File: src/rtl/izh_sched_pkg.sv
// Shared types and defaults for the Izhikevich neuron update scheduler.
package izh_sched_pkg;

  localparam int N_NEUR_DEF      = 256;
  localparam int AW_DEF          = 8;
  localparam int MAX_EVT_RUN_DEF = 4;
  // Width of the event-run counter; it saturates at 15.
  localparam int RUN_W           = 4;

  typedef enum logic [1:0] {
    ST_IDLE = 2'd0,
    ST_RD   = 2'd1,
    ST_WR   = 2'd2
  } state_t;

  typedef enum logic {
    UPD_SYN  = 1'b0,
    UPD_TREF = 1'b1
  } upd_kind_t;

endpackage

File: src/rtl/izh_sched_arb.sv
// Update arbiter: chooses between a synaptic-event update and a tref sweep
// step whenever the FSM may start a new update, and tracks how many event
// updates have run back-to-back so a pending sweep cannot be starved.
module izh_sched_arb
  import izh_sched_pkg::*;
#(
  parameter int MAX_EVT_RUN = MAX_EVT_RUN_DEF
) (
  input  logic             clk,
  input  logic             rst,
  input  logic             decide,
  input  logic             evt_req,
  input  logic             sweep_active,
  output logic             sel_evt,
  output logic             sel_tref,
  output logic [RUN_W-1:0] evt_run
);

  // Events win unless a sweep is active and the run budget is used up.
  always_comb begin
    sel_evt  = evt_req & (~sweep_active | (evt_run < RUN_W'(MAX_EVT_RUN)));
    sel_tref = ~sel_evt & sweep_active;
  end

  // Run counter: saturating increment per event, cleared by anything else.
  always_ff @(posedge clk or posedge rst) begin
    if (rst) begin
      evt_run <= '0;
    end else if (decide) begin
      if (sel_evt) begin
        if (evt_run != {RUN_W{1'b1}}) evt_run <= evt_run + RUN_W'(1);
      end else begin
        evt_run <= '0;
      end
    end
  end

endmodule

File: src/rtl/izh_neur_update_sched.sv
// Izhikevich neuron update scheduler: serialises read-modify-write updates
// of the neuron SRAM for synaptic events and time-reference sweeps.
// Each update is one RD cycle followed by one WR cycle to the same address.
// Optional feature macro: IZH_SCHED_SKIP_DISABLED_EN -- skip the write-back
// of tref steps for neurons whose disable flag reads back as 1.
module izh_neur_update_sched
  import izh_sched_pkg::*;
#(
  parameter int N_NEUR      = N_NEUR_DEF,
  parameter int AW          = AW_DEF,
  parameter int MAX_EVT_RUN = MAX_EVT_RUN_DEF
) (
  input  logic          CLK,
  input  logic          RST,
  input  logic          TREF_TICK,
  input  logic          EVT_REQ,
  input  logic [AW-1:0] EVT_NEUR,
  output logic          EVT_ACK,
  output logic          NEUR_CS,
  output logic          NEUR_WE,
  output logic [AW-1:0] NEUR_ADDR,
  input  logic          NEUR_RDATA_MSB,
  output logic          DP_EVENT_TREF,
  output logic          DP_EVENT_SYN,
  output logic          SWEEP_BUSY,
  output logic          TREF_OVERRUN,
  output logic [1:0]    FSM_STATE
);

  // Handshake: EVT_REQ is a level held by the requester until EVT_ACK, which
  // pulses for one cycle in the WR cycle of the event's update. EVT_NEUR must
  // be stable while EVT_REQ is high; it is captured when the RD cycle starts.

  state_t          state, state_nxt;
  upd_kind_t       kind_q;
  logic [AW-1:0]   addr_q;
  logic [AW-1:0]   sweep_ptr;
  logic [AW-1:0]   ptr_inc;
  logic [AW-1:0]   tref_addr;
  logic            sweep_active;
  logic            sweep_pend;
  logic            overrun_q;
  logic            decide;
  logic            tref_wr;
  logic            last_wr;
  logic            tick_to_pend;
  logic            tick_drop;
  logic            pend_eff;
  logic            active_dec;
  logic            sel_evt;
  logic            sel_tref;
  logic            skip_wr;
  logic [RUN_W-1:0] evt_run;

  // Sweep bookkeeping seen by the arbiter. On the last-neuron WR the arbiter
  // must see the post-wrap sweep state, otherwise it would start a step of a
  // sweep that is just ending.
  always_comb begin
    decide       = (state == ST_IDLE) | (state == ST_WR);
    tref_wr      = (state == ST_WR) & (kind_q == UPD_TREF);
    last_wr      = tref_wr & (sweep_ptr == AW'(N_NEUR - 1));
    tick_to_pend = TREF_TICK & sweep_active & ~sweep_pend;
    tick_drop    = TREF_TICK & sweep_active & sweep_pend;
    pend_eff     = sweep_pend | tick_to_pend;
    active_dec   = last_wr ? pend_eff : sweep_active;
    ptr_inc      = last_wr ? '0 : sweep_ptr + AW'(1);
    tref_addr    = tref_wr ? ptr_inc : sweep_ptr;
  end

  izh_sched_arb #(
    .MAX_EVT_RUN (MAX_EVT_RUN)
  ) u_arb (
    .clk          (CLK),
    .rst          (RST),
    .decide       (decide),
    .evt_req      (EVT_REQ),
    .sweep_active (active_dec),
    .sel_evt      (sel_evt),
    .sel_tref     (sel_tref),
    .evt_run      (evt_run)
  );

  // FSM next state: IDLE/WR may launch a new RD; RD always proceeds to WR.
  always_comb begin
    state_nxt = state;
    case (state)
      ST_IDLE, ST_WR: state_nxt = (sel_evt | sel_tref) ? ST_RD : ST_IDLE;
      ST_RD:          state_nxt = ST_WR;
      default:        state_nxt = ST_IDLE;
    endcase
  end

  // FSM state register plus the address/kind latched at RD entry.
  always_ff @(posedge CLK or posedge RST) begin
    if (RST) begin
      state  <= ST_IDLE;
      kind_q <= UPD_SYN;
      addr_q <= '0;
    end else begin
      state <= state_nxt;
      if (decide & (sel_evt | sel_tref)) begin
        kind_q <= sel_evt ? UPD_SYN : UPD_TREF;
        addr_q <= sel_evt ? EVT_NEUR : tref_addr;
      end
    end
  end

  // Sweep pointer, active/pending flags and the sticky overrun flag.
  always_ff @(posedge CLK or posedge RST) begin
    if (RST) begin
      sweep_ptr    <= '0;
      sweep_active <= 1'b0;
      sweep_pend   <= 1'b0;
      overrun_q    <= 1'b0;
    end else begin
      if (tref_wr) sweep_ptr <= ptr_inc;
      if (last_wr) begin
        sweep_active <= pend_eff;
        sweep_pend   <= 1'b0;
      end else if (TREF_TICK & ~sweep_active) begin
        sweep_active <= 1'b1;
      end else if (tick_to_pend) begin
        sweep_pend <= 1'b1;
      end
      if (tick_drop) overrun_q <= 1'b1;
    end
  end

`ifdef IZH_SCHED_SKIP_DISABLED_EN
  // Disable flag from the RD is valid in the WR cycle; gate that write.
  assign skip_wr = (state == ST_WR) & (kind_q == UPD_TREF) & NEUR_RDATA_MSB;
`else
  logic unused_rdata;
  assign skip_wr      = 1'b0;
  assign unused_rdata = NEUR_RDATA_MSB;
`endif

  // SRAM port and datapath qualifiers.
  always_comb begin
    NEUR_CS       = (state != ST_IDLE) & ~skip_wr;
    NEUR_WE       = (state == ST_WR) & ~skip_wr;
    NEUR_ADDR     = addr_q;
    DP_EVENT_TREF = (state != ST_IDLE) & (kind_q == UPD_TREF);
    DP_EVENT_SYN  = (state != ST_IDLE) & (kind_q == UPD_SYN);
    EVT_ACK       = (state == ST_WR) & (kind_q == UPD_SYN);
    SWEEP_BUSY    = sweep_active;
    TREF_OVERRUN  = overrun_q;
    FSM_STATE     = state;
  end

endmodule

File: config.mk
export PLATFORM = ihp-sg13g2
export DESIGN_NAME = izh_neur_update_sched
export DESIGN_NICKNAME = d
export VERILOG_FILES = /design/src/rtl/izh_sched_pkg.sv /design/src/rtl/izh_sched_arb.sv /design/src/rtl/izh_neur_update_sched.sv
export SDC_FILE = /design/constraint.sdc
export NUM_CORES = 1
export LEC_CHECK = 0
export ABC_CLOCK_PERIOD_IN_PS = 1750
export BUFFER_PORTS_ARGS = -buffer_cell sg13g2_buf_2
export CORE_ASPECT_RATIO = 0.9
export CORE_UTILIZATION = 53
export DETAILED_ROUTE_END_ITERATION = 7
export GPL_TIMING_DRIVEN = 0
export PLACE_DENSITY = 0.82
export SLEW_MARGIN = 0
export SYNTH_ARGS = -nofsm -noshare
export SYNTH_HDL_FRONTEND = slang
export SYNTH_SLANG_ARGS = --single-unit
File: constraint.sdc
create_clock -name CLK -period 1.75 [get_ports CLK]
set_input_delay 0.35 -clock CLK [delete_from_list [all_inputs] [get_ports CLK]]
set_output_delay 0.35 -clock CLK [all_outputs]
set_load 0.01 [all_outputs]
File: ihp-sg13g2_excerpts/config.mk
# From ihp-sg13g2/config.mk (excerpt)
# The design's config.mk overrides what is set with ?=.
export DONT_USE_CELLS += \
sg13g2_lgcp_1 \
sg13g2_sighold \
sg13g2_slgcp_1 \
sg13g2_dfrbp_2
export CORE_MARGIN ?= 17.5
export PLACE_DENSITY ?= 0.65
export MIN_ROUTING_LAYER    ?= Metal2
export MAX_ROUTING_LAYER    ?= Metal5
File: ihp-sg13g2_excerpts/tech.lef
# From ihp-sg13g2/lef/sg13g2_tech.lef (excerpt)
LAYER Metal1
  TYPE ROUTING ;
  DIRECTION HORIZONTAL ;
  PITCH 0.42 ;
  WIDTH 0.16 ;
END Metal1
LAYER Metal2
  TYPE ROUTING ;
  DIRECTION VERTICAL ;
  PITCH 0.48 ;
  WIDTH 0.20 ;
END Metal2
LAYER Metal3
  TYPE ROUTING ;
  DIRECTION HORIZONTAL ;
  PITCH 0.42 ;
  WIDTH 0.20 ;
END Metal3
LAYER Metal4
  TYPE ROUTING ;
  DIRECTION VERTICAL ;
  PITCH 0.48 ;
  WIDTH 0.20 ;
END Metal4
LAYER Metal5
  TYPE ROUTING ;
  DIRECTION HORIZONTAL ;
  PITCH 0.42 ;
  WIDTH 0.20 ;
END Metal5
# From ihp-sg13g2/lef/sg13g2_stdcell.lef (excerpt)
SITE CoreSite
  CLASS CORE ;
  SIZE 0.48 BY 3.78 ;
END CoreSite
File: ihp-sg13g2_excerpts/setRC.tcl
# From ihp-sg13g2/setRC.tcl (excerpt)
# Resistance in kohm and capacitance in pF, per um of wire. Final timing uses extracted values instead.
set_layer_rc -layer Metal2 -resistance 2.53519E-03 -capacitance 1.69121E-04
set_layer_rc -layer Metal3 -resistance 1.54329E-03 -capacitance 1.82832E-04
set_layer_rc -layer Metal4 -resistance 6.31424E-04 -capacitance 1.66454E-04
set_layer_rc -layer Metal5 -resistance 6.84051E-04 -capacitance 8.57431E-05
set_wire_rc -signal -resistance 2.07259E-03 -capacitance 1.73072E-04
set_wire_rc -clock -resistance 2.48603E-03 -capacitance 1.44812E-04
File: ihp-sg13g2_excerpts/cells.lib
/* An excerpt, not the whole library; the values are those that the flow read. It holds, for a
   selection of cell families, the type with the most total area after synthesis of the first run.
   Some cells of the worst setup path after layout of the first run are included. Delay tables are
   given for some arcs of that path, cut to the rows and columns near its slews and loads. Where
   several tables fit an arc's edges, the slowest sets its delay; tables that set no delay on this
   path are left out. Further tables are examples, with their first few index points only. Other
   cells, attributes and tables are omitted. */
/* ihp-sg13g2/lib/sg13g2_stdcell_typ_1p20V_25C.lib */
library (sg13g2_stdcell_typ_1p20V_25C) {
  delay_model : table_lookup;
  capacitive_load_unit (1,pf);
  leakage_power_unit : "1pW";
  time_unit : "1ns";
  voltage_unit : "1V";
  input_threshold_pct_fall : 50;
  input_threshold_pct_rise : 50;
  nom_temperature : 25;
  nom_voltage : 1.2;
  output_threshold_pct_fall : 50;
  output_threshold_pct_rise : 50;
  slew_lower_threshold_pct_fall : 20;
  slew_lower_threshold_pct_rise : 20;
  slew_upper_threshold_pct_fall : 80;
  slew_upper_threshold_pct_rise : 80;
  operating_conditions (sg13g2_stdcell_typ_1p20V_25C) {
    process : 1;
    temperature : 25;
    voltage : 1.2;
  }
  power_lut_template (POWER_7x7ds1) {
    variable_1 : input_transition_time;
    variable_2 : total_output_net_capacitance;
  }
  lu_table_template (TIMING_DELAY_7x7ds1) {
    variable_1 : input_net_transition;
    variable_2 : total_output_net_capacitance;
  }
  power_lut_template (passive_POWER_7x1ds1) {
    variable_1 : input_transition_time;
  }
  cell (sg13g2_a21oi_1) {
    area : 9.072;
    cell_leakage_power : 114.477;
    pin (Y) {
      direction : "output";
      function : "!((A1*A2)+B1)";
    }
    pin (A1) {
      direction : "input";
      capacitance : 0.00301392;
    }
    pin (A2) {
      direction : "input";
      capacitance : 0.00304949;
    }
    pin (B1) {
      direction : "input";
      capacitance : 0.00287829;
    }
  }
  cell (sg13g2_buf_16) {
    area : 45.36;
    pin (X) {
      direction : "output";
      function : "A";
      timing () {
        related_pin : "A";
        timing_sense : positive_unate;
        timing_type : combinational;
        cell_fall (TIMING_DELAY_7x7ds1) {
          index_1 ("0.0186, 0.0966, 0.174");
          index_2 ("0.001, 0.3744");
          values ( \
            "0.0631229, 0.12956", \
            "0.100157, 0.167888", \
            "0.124746, 0.194519" \
          );
        }
      }
    }
    pin (A) {
      direction : "input";
      capacitance : 0.0170499;
    }
  }
  cell (sg13g2_dfrbpq_1) {
    area : 48.9888;
    cell_leakage_power : 510.516;
    pin (Q) {
      direction : "output";
      function : "IQ";
      timing () {
        related_pin : "CLK";
        timing_sense : non_unate;
        timing_type : rising_edge;
        cell_fall (TIMING_DELAY_7x7ds1) {
          index_1 ("0.0186, 0.0966");
          index_2 ("0.0234, 0.039");
          values ( \
            "0.209118, 0.243731", \
            "0.246853, 0.281603" \
          );
        }
      }
    }
    pin (CLK) {
      direction : "input";
      capacitance : 0.00276968;
      internal_power () {
        rise_power (passive_POWER_7x1ds1) {
          index_1 ("0.0186, 0.0966, 0.174");
          values ( \
            "0.0110468, 0.0106605, 0.0106869" \
          );
        }
      }
    }
    pin (D) {
      direction : "input";
      capacitance : 0.00141962;
    }
    pin (RESET_B) {
      direction : "input";
      capacitance : 0.00508666;
    }
    ff (IQ,IQN) {
      clear : "RESET_B'";
      clocked_on : "CLK";
      next_state : "D";
    }
  }
  cell (sg13g2_mux2_1) {
    area : 18.144;
    cell_leakage_power : 246.339;
    pin (X) {
      direction : "output";
      function : "(!S*A0)+(S*A1)";
      timing () {
        related_pin : "S";
        timing_sense : positive_unate;
        timing_type : combinational;
        when : "(!A0 * A1)";
        cell_fall (TIMING_DELAY_7x7ds1) {
          index_1 ("0.0186, 0.0966");
          index_2 ("0.001, 0.0234");
          values ( \
            "0.108231, 0.174103", \
            "0.13872, 0.20482" \
          );
        }
      }
      internal_power () {
        related_pin : "S";
        rise_power (POWER_7x7ds1) {
          index_1 ("0.0186, 0.0966, 0.174");
          index_2 ("0.001, 0.0234, 0.039");
          values ( \
            "0.00907677, 0.00945737, 0.00948487", \
            "0.00898543, 0.00934673, 0.00940513", \
            "0.00895423, 0.00924473, 0.00930633" \
          );
        }
      }
    }
    pin (A0) {
      direction : "input";
      capacitance : 0.00278055;
    }
    pin (A1) {
      direction : "input";
      capacitance : 0.00288461;
    }
    pin (S) {
      direction : "input";
      capacitance : 0.00505031;
    }
  }
  cell (sg13g2_nand3_1) {
    area : 9.072;
    pin (Y) {
      direction : "output";
      function : "!(A*B*C)";
      timing () {
        related_pin : "B";
        timing_sense : negative_unate;
        timing_type : combinational;
        cell_fall (TIMING_DELAY_7x7ds1) {
          index_1 ("0.0966, 0.174");
          index_2 ("0.001, 0.0234");
          values ( \
            "0.0793009, 0.223065", \
            "0.0964369, 0.254611" \
          );
        }
      }
    }
    pin (A) {
      direction : "input";
      capacitance : 0.00287977;
    }
    pin (B) {
      direction : "input";
      capacitance : 0.00300949;
    }
    pin (C) {
      direction : "input";
      capacitance : 0.00297917;
    }
  }
  cell (sg13g2_nor2_1) {
    area : 7.2576;
    cell_leakage_power : 82.9235;
    pin (Y) {
      direction : "output";
      function : "!(A+B)";
    }
    pin (A) {
      direction : "input";
      capacitance : 0.00304068;
    }
    pin (B) {
      direction : "input";
      capacitance : 0.00291906;
    }
  }
  cell (sg13g2_o21ai_1) {
    area : 9.072;
    pin (Y) {
      direction : "output";
      function : "!((A1+A2)*B1)";
      timing () {
        related_pin : "A1";
        timing_sense : negative_unate;
        timing_type : combinational;
        cell_rise (TIMING_DELAY_7x7ds1) {
          index_1 ("0.0186, 0.0966");
          index_2 ("0.001, 0.0234");
          values ( \
            "0.0668415, 0.223627", \
            "0.0953483, 0.256032" \
          );
        }
      }
    }
    pin (A1) {
      direction : "input";
      capacitance : 0.00337155;
    }
    pin (A2) {
      direction : "input";
      capacitance : 0.0033406;
    }
    pin (B1) {
      direction : "input";
      capacitance : 0.00320963;
    }
  }
  cell (sg13g2_or3_1) {
    area : 12.7008;
    pin (X) {
      direction : "output";
      function : "(A+B+C)";
      timing () {
        related_pin : "A";
        timing_sense : positive_unate;
        timing_type : combinational;
        cell_fall (TIMING_DELAY_7x7ds1) {
          index_1 ("0.0966, 0.174");
          index_2 ("0.001, 0.0234, 0.039");
          values ( \
            "0.159973, 0.235072, 0.273302", \
            "0.178827, 0.255109, 0.293378" \
          );
        }
      }
    }
    pin (A) {
      direction : "input";
      capacitance : 0.00259423;
    }
    pin (B) {
      direction : "input";
      capacitance : 0.00252763;
    }
    pin (C) {
      direction : "input";
      capacitance : 0.00240308;
    }
  }
  cell (sg13g2_xnor2_1) {
    area : 14.5152;
    cell_leakage_power : 194.767;
    pin (Y) {
      direction : "output";
      function : "!(A^B)";
    }
    pin (A) {
      direction : "input";
      capacitance : 0.00562179;
    }
    pin (B) {
      direction : "input";
      capacitance : 0.00508831;
    }
  }
}
**Use of the excerpt's cells after synthesis of the first run**

Cells by type:

| cell | number | area (sq um) |
|---|---|---|
| dfrbpq_1 | 26 | 1,273.7 |
| mux2_1 | 15 | 272.2 |
| xnor2_1 | 6 | 87.1 |
| nor2_1 | 8 | 58.1 |
| a21oi_1 | 6 | 54.4 |
| o21ai_1 | 6 | 54.4 |
| buf_16 | 1 | 45.4 |
| nand3_1 | 4 | 36.3 |
| or3_1 | 1 | 12.7 |
| other types (16) | 39 | 388.3 |
| total | 112 | 2,282.5 |

**Worst setup path after layout of the first run, arc by arc**

Extracted parasitics: loads include the wires, and delays are computed at the effective capacitance, not at the whole load.

- Kind: reg-to-reg
- Clock arrival at the launching flip-flop: 0.2026 ns

Arcs:

| cell | arc | edge in and out | input wire delay (ns) | slew at the input (ns) | load capacitance (pF) | arc delay (ns) |
|---|---|---|---|---|---|---|
| dfrbpq_1 | CLK -> Q | rise -> fall | 0.0000 | 0.0752 | 0.0328 | 0.2573 |
| nand2b_2 | A_N -> Y | fall -> fall | 0.0003 | 0.1060 | 0.0311 | 0.1940 |
| or3_1 | A -> X | fall -> fall | 0.0002 | 0.1117 | 0.0148 | 0.2100 |
| o21ai_1 | A1 -> Y | fall -> rise | 0.0001 | 0.0711 | 0.0048 | 0.1132 |
| nand3_1 | B -> Y | rise -> fall | 0.0000 | 0.0972 | 0.0058 | 0.1099 |
| buf_4 | A -> X | fall -> fall | 0.0000 | 0.0764 | 0.0359 | 0.1144 |
| buf_16 | A -> X | fall -> fall | 0.0004 | 0.0421 | 0.0173 | 0.0772 |
| buf_2 | A -> X | fall -> fall | 0.0001 | 0.0200 | 0.0485 | 0.1245 |
| mux2_1 | S -> X | fall -> fall | 0.0014 | 0.0833 | 0.0044 | 0.1434 |
| mux2_1 | A1 -> X | fall -> fall | 0.0000 | 0.0399 | 0.0052 | 0.1197 |

- Data arrival time: 1.6688 ns
- Required time: 1.8469 ns
- Slack: 0.1780 ns

==> results of run 1 <==
-- through the flow --
step           std cells  cell area (sq um)  util (%)  power [W]  setup WS, ns
3_5_place_dp         147               2587     62.33   0.001499       0.08264
4_1_cts              154               2644     63.68   0.001667       0.06502
2_1_floorplan        112               2283         -   0.001350        0.4632
5_1_grt              156               2671     64.34   0.001741      0.007664
3_3_place_gp         140               2537     61.10   0.001469        0.3766
6_report             156               2671     64.34   0.001656        0.1780
-- Yosys cell counts (all sizes together) --
cell type and n:
dfrbpq 26, mux2 18, nor2 8, nand2 7, a21oi 6, inv 6, o21ai 6, xnor2 6
nand3 4, nand4 4, nor3 4, and2 3, buf 3, or2 3, nand2b 2, xor2 2
a21o 1, nor2b 1, nor4 1, or3 1
-- power breakdown --
| part | switching [W] | internal [W] |
|---|---|---|
| sequential | 0.0000760 | 0.00100 |
| clock | 0.000116 | 0.0000609 |
| combinational | 0.000173 | 0.000227 |
-- routing by layer --
metal | GRT usage, % | up-vias | part of all wire (%)
Metal1 | - | 491 | -
Metal3 | 8.027 | 22 | 39
Metal2 | 16.54 | 399 | 58
Metal4 | 0 | 0 | 2.8
Metal5 | 0 | - | 0
-- logic make-up (layout without fill, tap and decap cells) --
logic type | after synthesis | after routing | synth area share [%]
buffers and inverters | 9 | 53 | 4.452
xor gates and xnor gates | 8 | 8 | 5.087
AOI/OAI and AO/OA | 13 | 13 | 5.326
DFF | 26 | 26 | 55.80
and+or+nand+nor | 38 | 38 | 14.79
muxes | 18 | 18 | 14.55
-- sequential cells by signal (all words and copies together), names as in the netlist --
| signal | cells |
|---|---|
| FSM_STATE | 2 |
| kind_q | 1 |
| NEUR_ADDR | 8 |
| SWEEP_BUSY | 1 |
| sweep_ptr | 8 |
| TREF_OVERRUN | 1 |
| sweep_pend | 1 |
| u_arb.evt_run | 4 |
-- worst paths after layout --
kind / start / to / cells after the start
max reg2reg: FSM_STATE[0]$_DFF_PP0_ / NEUR_ADDR[3]$_DFFE_PP0P_ / 9
min in group asynchronous: RST / FSM_STATE[1]$_DFF_PP0_ / 4
min: TREF_OVERRUN$_DFFE_PP0P_ / TREF_OVERRUN$_DFFE_PP0P_ / 1
max: FSM_STATE[0]$_DFF_PP0_ / NEUR_ADDR[3]$_DFFE_PP0P_ / 9
min reg2reg: TREF_OVERRUN$_DFFE_PP0P_ / TREF_OVERRUN$_DFFE_PP0P_ / 1
max in group asynchronous: RST / NEUR_ADDR[5]$_DFFE_PP0P_ / 4
-- area by class of cell --
class	count	area, sq um
clock inverter	2	10.89
inverter	6	32.66
fill	214	1481
multi-input combinational	77	918.1
buffer	3	68.95
sequential	26	1274
clock buffer	5	45.36
timing repair buffer	37	321.1
-- repair_timing --
action                     CTS  global route
setup endpoints to repair    0             6
resized for setup            0             2
setup buffers                0             2
-- worst max-delay path: stages (launching register included) --
cell and delay, ns:
dfrbpq_1 0.26, nand2b_2 0.19, or3_1 0.21, o21ai_1 0.11, nand3_1 0.11, buf_4 0.11
buf_16 0.08, buf_2 0.12, mux2_1 0.14, mux2_1 0.12
==> results.txt, run 1 <==
TritonCTS clock tree = built
HP Class = reg -> reg
Pre-Repair DR Iteration Count = 4
CP max FO = 8
Critical Path AT = 1.67 ns
Global route total overflow = 0
Area grow syn2layout = 17.01%
Buffers on Ports = 28
Synth area leaders = dfrbpq_1, mux2_1, xnor2_1
Pin count of the biggest net entering global routing = 9
Row count = 16
Critical Path RT = 1.85 ns
Synth warn = 1
Commonest non-fill, non-tap cell in the layout = buf_2
RePlAce Congestion = 0.4711
Number of primary I/O pins = 30
Register bit total from synthesis = 26
Layout cell share with drive strength beyond 1 = 27.56%
Flop2flop setup slack = 0.18 ns
Type of destination of the critical path = flop
Critical path class = reg -> reg
Total of max-cap violations = 0
Hold_ws = 0.2999 ns
Tmin final = 1.572 ns
Post-Syn Instances = 112
Via count = 912
First-pass GRT wire length = 6292 microns
Static Leakage = 106.5 nW
Starting Density = 54.98%
Post-Syn Nets = 125
Power per cell area = 620.0 nW/um^2
Part of the cycle the worst path needs = 89.83%
Average wire per standard cell = 24.83 microns
Post-CTS Hold Buffers = 0
Gr usage total = 5.843%
Metal4 wire length = 110 microns
Core box area = 4151 sq um
CTS max path bufs = 2
Vias in the first global route = 960
Clk sinks = 26
Clk pin slew, worst setup/hold paths = 0.08 ns
Max-slew headroom = 90.03%
Largest area contributor in the netlist = dfrbpq_1
Die width = 104.2 microns
Antenna-violating nets left = 0
Clk Latency, worst-skew pair = 0.20 ns
Worst Tran Pin Value = 0.2501 ns
# Taps = 0
Count of final setup violators = 0
Initial antenna violation count = 0
Most frequent cells in the layout = buf_2, dfrbpq_1, mux2_1
WL final = 3874 microns
Worst Skew = 0.008142 ns
Yosys top cell area share = 55.80%
Height of the die = 97.26 microns
Iter 0 DRT Violations = 63
Unrepaired setup endpoints after global routing = false
Via density = 5.846
Worst IR Drop VDD = 5.341 mV
Hold Fails Final Rpt = 0
Total Nets Final = 169
Startpoint types = flop
Max Clk Rate = 636.2 MHz
DRT Metal2 WL = 2253 microns
Post-DP HPWL = 3105 microns
Status = completed
Setup tns final = 0 ns
Die ar. = 10,130 sq um
Number of H-tree branching levels = 2
Synth unique cells = 25
TritonCTS Buffers = 5
Final slew viol count = 0
Metal3 WL = 1511 microns
Cell Area, Synth = 2283 sq um
DRC = 0
Max-fanout violation count = 0
Clock root cell = buf_2
Sequential fraction of the synthesis area = 55.80%
ANT cells = 0
Mean Syn Cell Area = 20.38 sq um
Power figures use the tool's default switching activity.
==> run 2: changes to the inputs <==
--- a/config.mk
+++ b/config.mk
@@ -5,13 +5,12 @@
 export SDC_FILE = /design/constraint.sdc
 export NUM_CORES = 1
 export LEC_CHECK = 0
-export ABC_CLOCK_PERIOD_IN_PS = 1750
+export ABC_CLOCK_PERIOD_IN_PS = 2000
 export BUFFER_PORTS_ARGS = -buffer_cell sg13g2_buf_2
-export CORE_ASPECT_RATIO = 0.9
-export CORE_UTILIZATION = 53
+export CORE_UTILIZATION = 55
 export DETAILED_ROUTE_END_ITERATION = 7
 export GPL_TIMING_DRIVEN = 0
-export PLACE_DENSITY = 0.82
+export PLACE_DENSITY = 0.84
 export SLEW_MARGIN = 0
 export SYNTH_ARGS = -nofsm -noshare
 export SYNTH_HDL_FRONTEND = slang
==> constraint.sdc (replaced) <==
create_clock -name CLK -period 2 [get_ports CLK]
set_input_delay 0.4 -clock CLK [delete_from_list [all_inputs] [get_ports CLK]]
set_output_delay 0.4 -clock CLK [all_outputs]
set_load 0.01 [all_outputs]
==> run 2 against run 1 <==
  * Worst setup slack improved by 0.17 ns
  * Non-clock buffer count decreased by 2
  * Via count increased by 1.1%
  * Register-to-register slack improved by 0.17 ns
  * First-iteration DRC count decreased by 16%
  * Clock skew increased by 0.0034 ns
  * Sequential power decreased by 12%
  * Combinational power decreased by 12%
  * Worst hold slack got worse by 0.0069 ns
  * Utilization increased by 4.1 points
  * Maximum frequency decreased by 4.7%
  * Critical endpoint is now NEUR_ADDR[0]$_DFFE_PP0P_
  * Largest cell class unchanged
==> results.txt, run 2 (synthesis results as in run 1) <==
Status = completed (unchanged)
Total of max-cap violations = 0 (unchanged)
Critical Path Stages = 9 (unchanged)
Critical Path AT = 1.74 ns (was 1.67 ns)
CP most frequent cell = mux2_1 (unchanged)
R2r endpoint = NEUR_ADDR[0]$_DFFE_PP0P_ (was NEUR_ADDR[3]$_DFFE_PP0P_)
CTS max path bufs = 2 (unchanged)
Unrepaired setup endpoints after global routing = false (unchanged)
Buffers on Ports = 28 (unchanged)
Layout cell share with drive strength beyond 1 = 26.62% (was 27.56%)
Clk sinks = 26 (unchanged)
Initial antenna violation count = 0 (unchanged)
TritonCTS clock tree = built (unchanged)
CTS-repair resized insts = 0 (unchanged)
Static Leakage = 90.73 nW (was 106.5 nW)
Via count = 922 (was 912)
Worst IR Drop VDD = 3.401 mV (was 5.341 mV)
Critical path destination = NEUR_ADDR[0]$_DFFE_PP0P_ (was NEUR_ADDR[3]$_DFFE_PP0P_)
Post-CTS Hold Buffers = 0 (unchanged)
WP buf/inv = 3 (unchanged)
Setup tns final = 0 ns (unchanged)
Core box area = 3861 sq um (was 4151 sq um)
First-pass GRT wire length = 6184 microns (was 6292 microns)
Seq. cell area = 1274 sq um (unchanged)
Die width = 99.42 microns (was 104.2 microns)
Type of destination of the critical path = flop (unchanged)
Power per cell area = 552.1 nW/um^2 (was 620.0 nW/um^2)
Critical Path RT = 2.09 ns (was 1.85 ns)
Hold path startpoint = TREF_OVERRUN$_DFFE_PP0P_ (unchanged)
Post-DP HPWL = 3134 microns (was 3105 microns)
Part of the cycle the worst path needs = 82.49% (was 89.83%)
CP max FO = 8 (unchanged)
Flop2flop setup slack = 0.35 ns (was 0.18 ns)
Commonest non-fill, non-tap cell in the layout = buf_2 (unchanged)
CP Cell Sequence = nand2b_2, nor4_1, o21ai_1, nand3_1, buf_4, buf_16, buf_1, mux2_1, mux2_1 (was nand2b_2, or3_1, o21ai_1, nand3_1, buf_4, buf_16, buf_2, mux2_1, mux2_1)
Max-slew headroom = 90.80% (was 90.03%)
Worst Tran Pin Value = 0.2307 ns (was 0.2501 ns)
CP peak stage delay = 0.26 ns (about the same)
CP delay by family, top = simple AND/OR/NAND/NOR gates (unchanged)
Startpoint types = flop (unchanged)
Pre-Repair DR Iteration Count = 4 (unchanged)
Global route total overflow = 0 (unchanged)
Max Clk Rate = 606.1 MHz (was 636.2 MHz)
Clock root cell = buf_2 (unchanged)
Area grow syn2layout = 15.82% (was 17.01%)
Post-DP Area = 2587 sq um (unchanged)
Starting Density = 59.12% (was 54.98%)
Launching point of the worst reg2reg path = FSM_STATE[0]$_DFF_PP0_ (unchanged)
Pin count of the biggest net entering global routing = 9 (unchanged)
Worst Skew = 0.01153 ns (was 0.008142 ns)
Vias in the first global route = 969 (was 960)
Final WS setup = 0.3502 ns (was 0.1780 ns)
Area of the multi-input gates = 907.2 sq um (was 918.1 sq um)
Hold path cells = 1 (unchanged)
Die ar. = 9884 sq um (was 10,130 sq um)
RePlAce Congestion = 0.4772 (was 0.4711)
Iter 0 DRT Violations = 53 (was 63)
Tmin final = 1.650 ns (was 1.572 ns)
Fin area = 2644 sq um (was 2671 sq um)
Pre-CTS setup slack = 0.3525 ns (was 0.08264 ns)
TritonCTS Buffers = 5 (unchanged)
Antenna-violating nets left = 0 (unchanged)
Util after Layout = 68.47% (was 64.34%)
Fillers = 192 (was 214)
Most frequent cells in the layout = buf_2, dfrbpq_1, mux2_1 (unchanged)
ANT cells = 0 (unchanged)
Row count = 16 (unchanged)
Clk pin slew, worst setup/hold paths = 0.08 ns (about the same)
HP Class = reg -> reg (unchanged)
# Taps = 0 (unchanged)
DRC = 0 (unchanged)
Total Nets Final = 167 (was 169)
Slowest CP cell = dfrbpq_1 (unchanged)
Max-fanout violation count = 0 (unchanged)
Count of final setup violators = 0 (unchanged)
Clk Latency, worst-skew pair = 0.20 ns (about the same)
Hold Fails Final Rpt = 0 (unchanged)
Number of primary I/O pins = 30 (unchanged)
Average wire per standard cell = 25.57 microns (was 24.83 microns)
Critical path class = reg -> reg (unchanged)
Number of H-tree branching levels = 2 (unchanged)
Height of the die = 99.42 microns (was 97.26 microns)
Final slew viol count = 0 (unchanged)
WL final = 3938 microns (was 3874 microns)
Gr usage total = 5.880% (was 5.843%)
Number of post-CTS setup repair buffers = 0 (unchanged)
Crit. Startpoint = FSM_STATE[0]$_DFF_PP0_ (unchanged)
Cells on worst reg2reg path = 9 (unchanged)
Via density = 5.987 (was 5.846)
==> run 2: cell count changes in the layout (fill, tap and decap cells not counted) <==
cell / previous run / this run
nor4_1: 0 / 1
nor4_2: 1 / 0
buf_1: 8 / 7
buf_2: 35 / 34
==> run 2: where the power goes <==
group          switching (W)  internal, W  total (W)
clock               0.000106    0.0000534   0.000159
combinational       0.000153     0.000197   0.000350
sequential         0.0000726     0.000878   0.000950
total               0.000331      0.00113    0.00146
==> run 2: worst min path at each step <==
stage	to	slack, ns
3_5_place_dp	TREF_OVERRUN$_DFFE_PP0P_	0.28
6_report	TREF_OVERRUN$_DFFE_PP0P_	0.29
3_3_place_gp	TREF_OVERRUN$_DFFE_PP0P_	0.27
2_1_floorplan	u_arb.evt_run[1]$_DFFE_PP0P_	0.27
4_1_cts	TREF_OVERRUN$_DFFE_PP0P_	0.30
5_1_grt	TREF_OVERRUN$_DFFE_PP0P_	0.32
==> run 2: area by class of cell <==
cell class,count,share of cell area [%]
clock buffers,5,1.716
multi-input cells,77,34.32
repair buffers,35,11.53
plain buffers,3,2.608
inverters,6,1.235
flip-flops and latches,26,48.18
clock inverters,2,0.4118
==> run 2: stage by stage <==
stage                     total power, W  std cells  hold slack, ns
after global routing            0.001519        154          0.3222
final                           0.001459        154          0.2930
after detailed placement        0.001318        147          0.2765
after CTS                       0.001468        154          0.2988
after floorplan                 0.001181        112          0.2715
after global placement          0.001285        140          0.2741
==> run 2: routing by layer <==
layer	routed length (microns)	vias up	global-route usage, %
Metal3	1596	16	8.279
Metal4	66	0	0
Metal1	-	491	-
Metal5	0	-	0
Metal2	2275	415	16.26
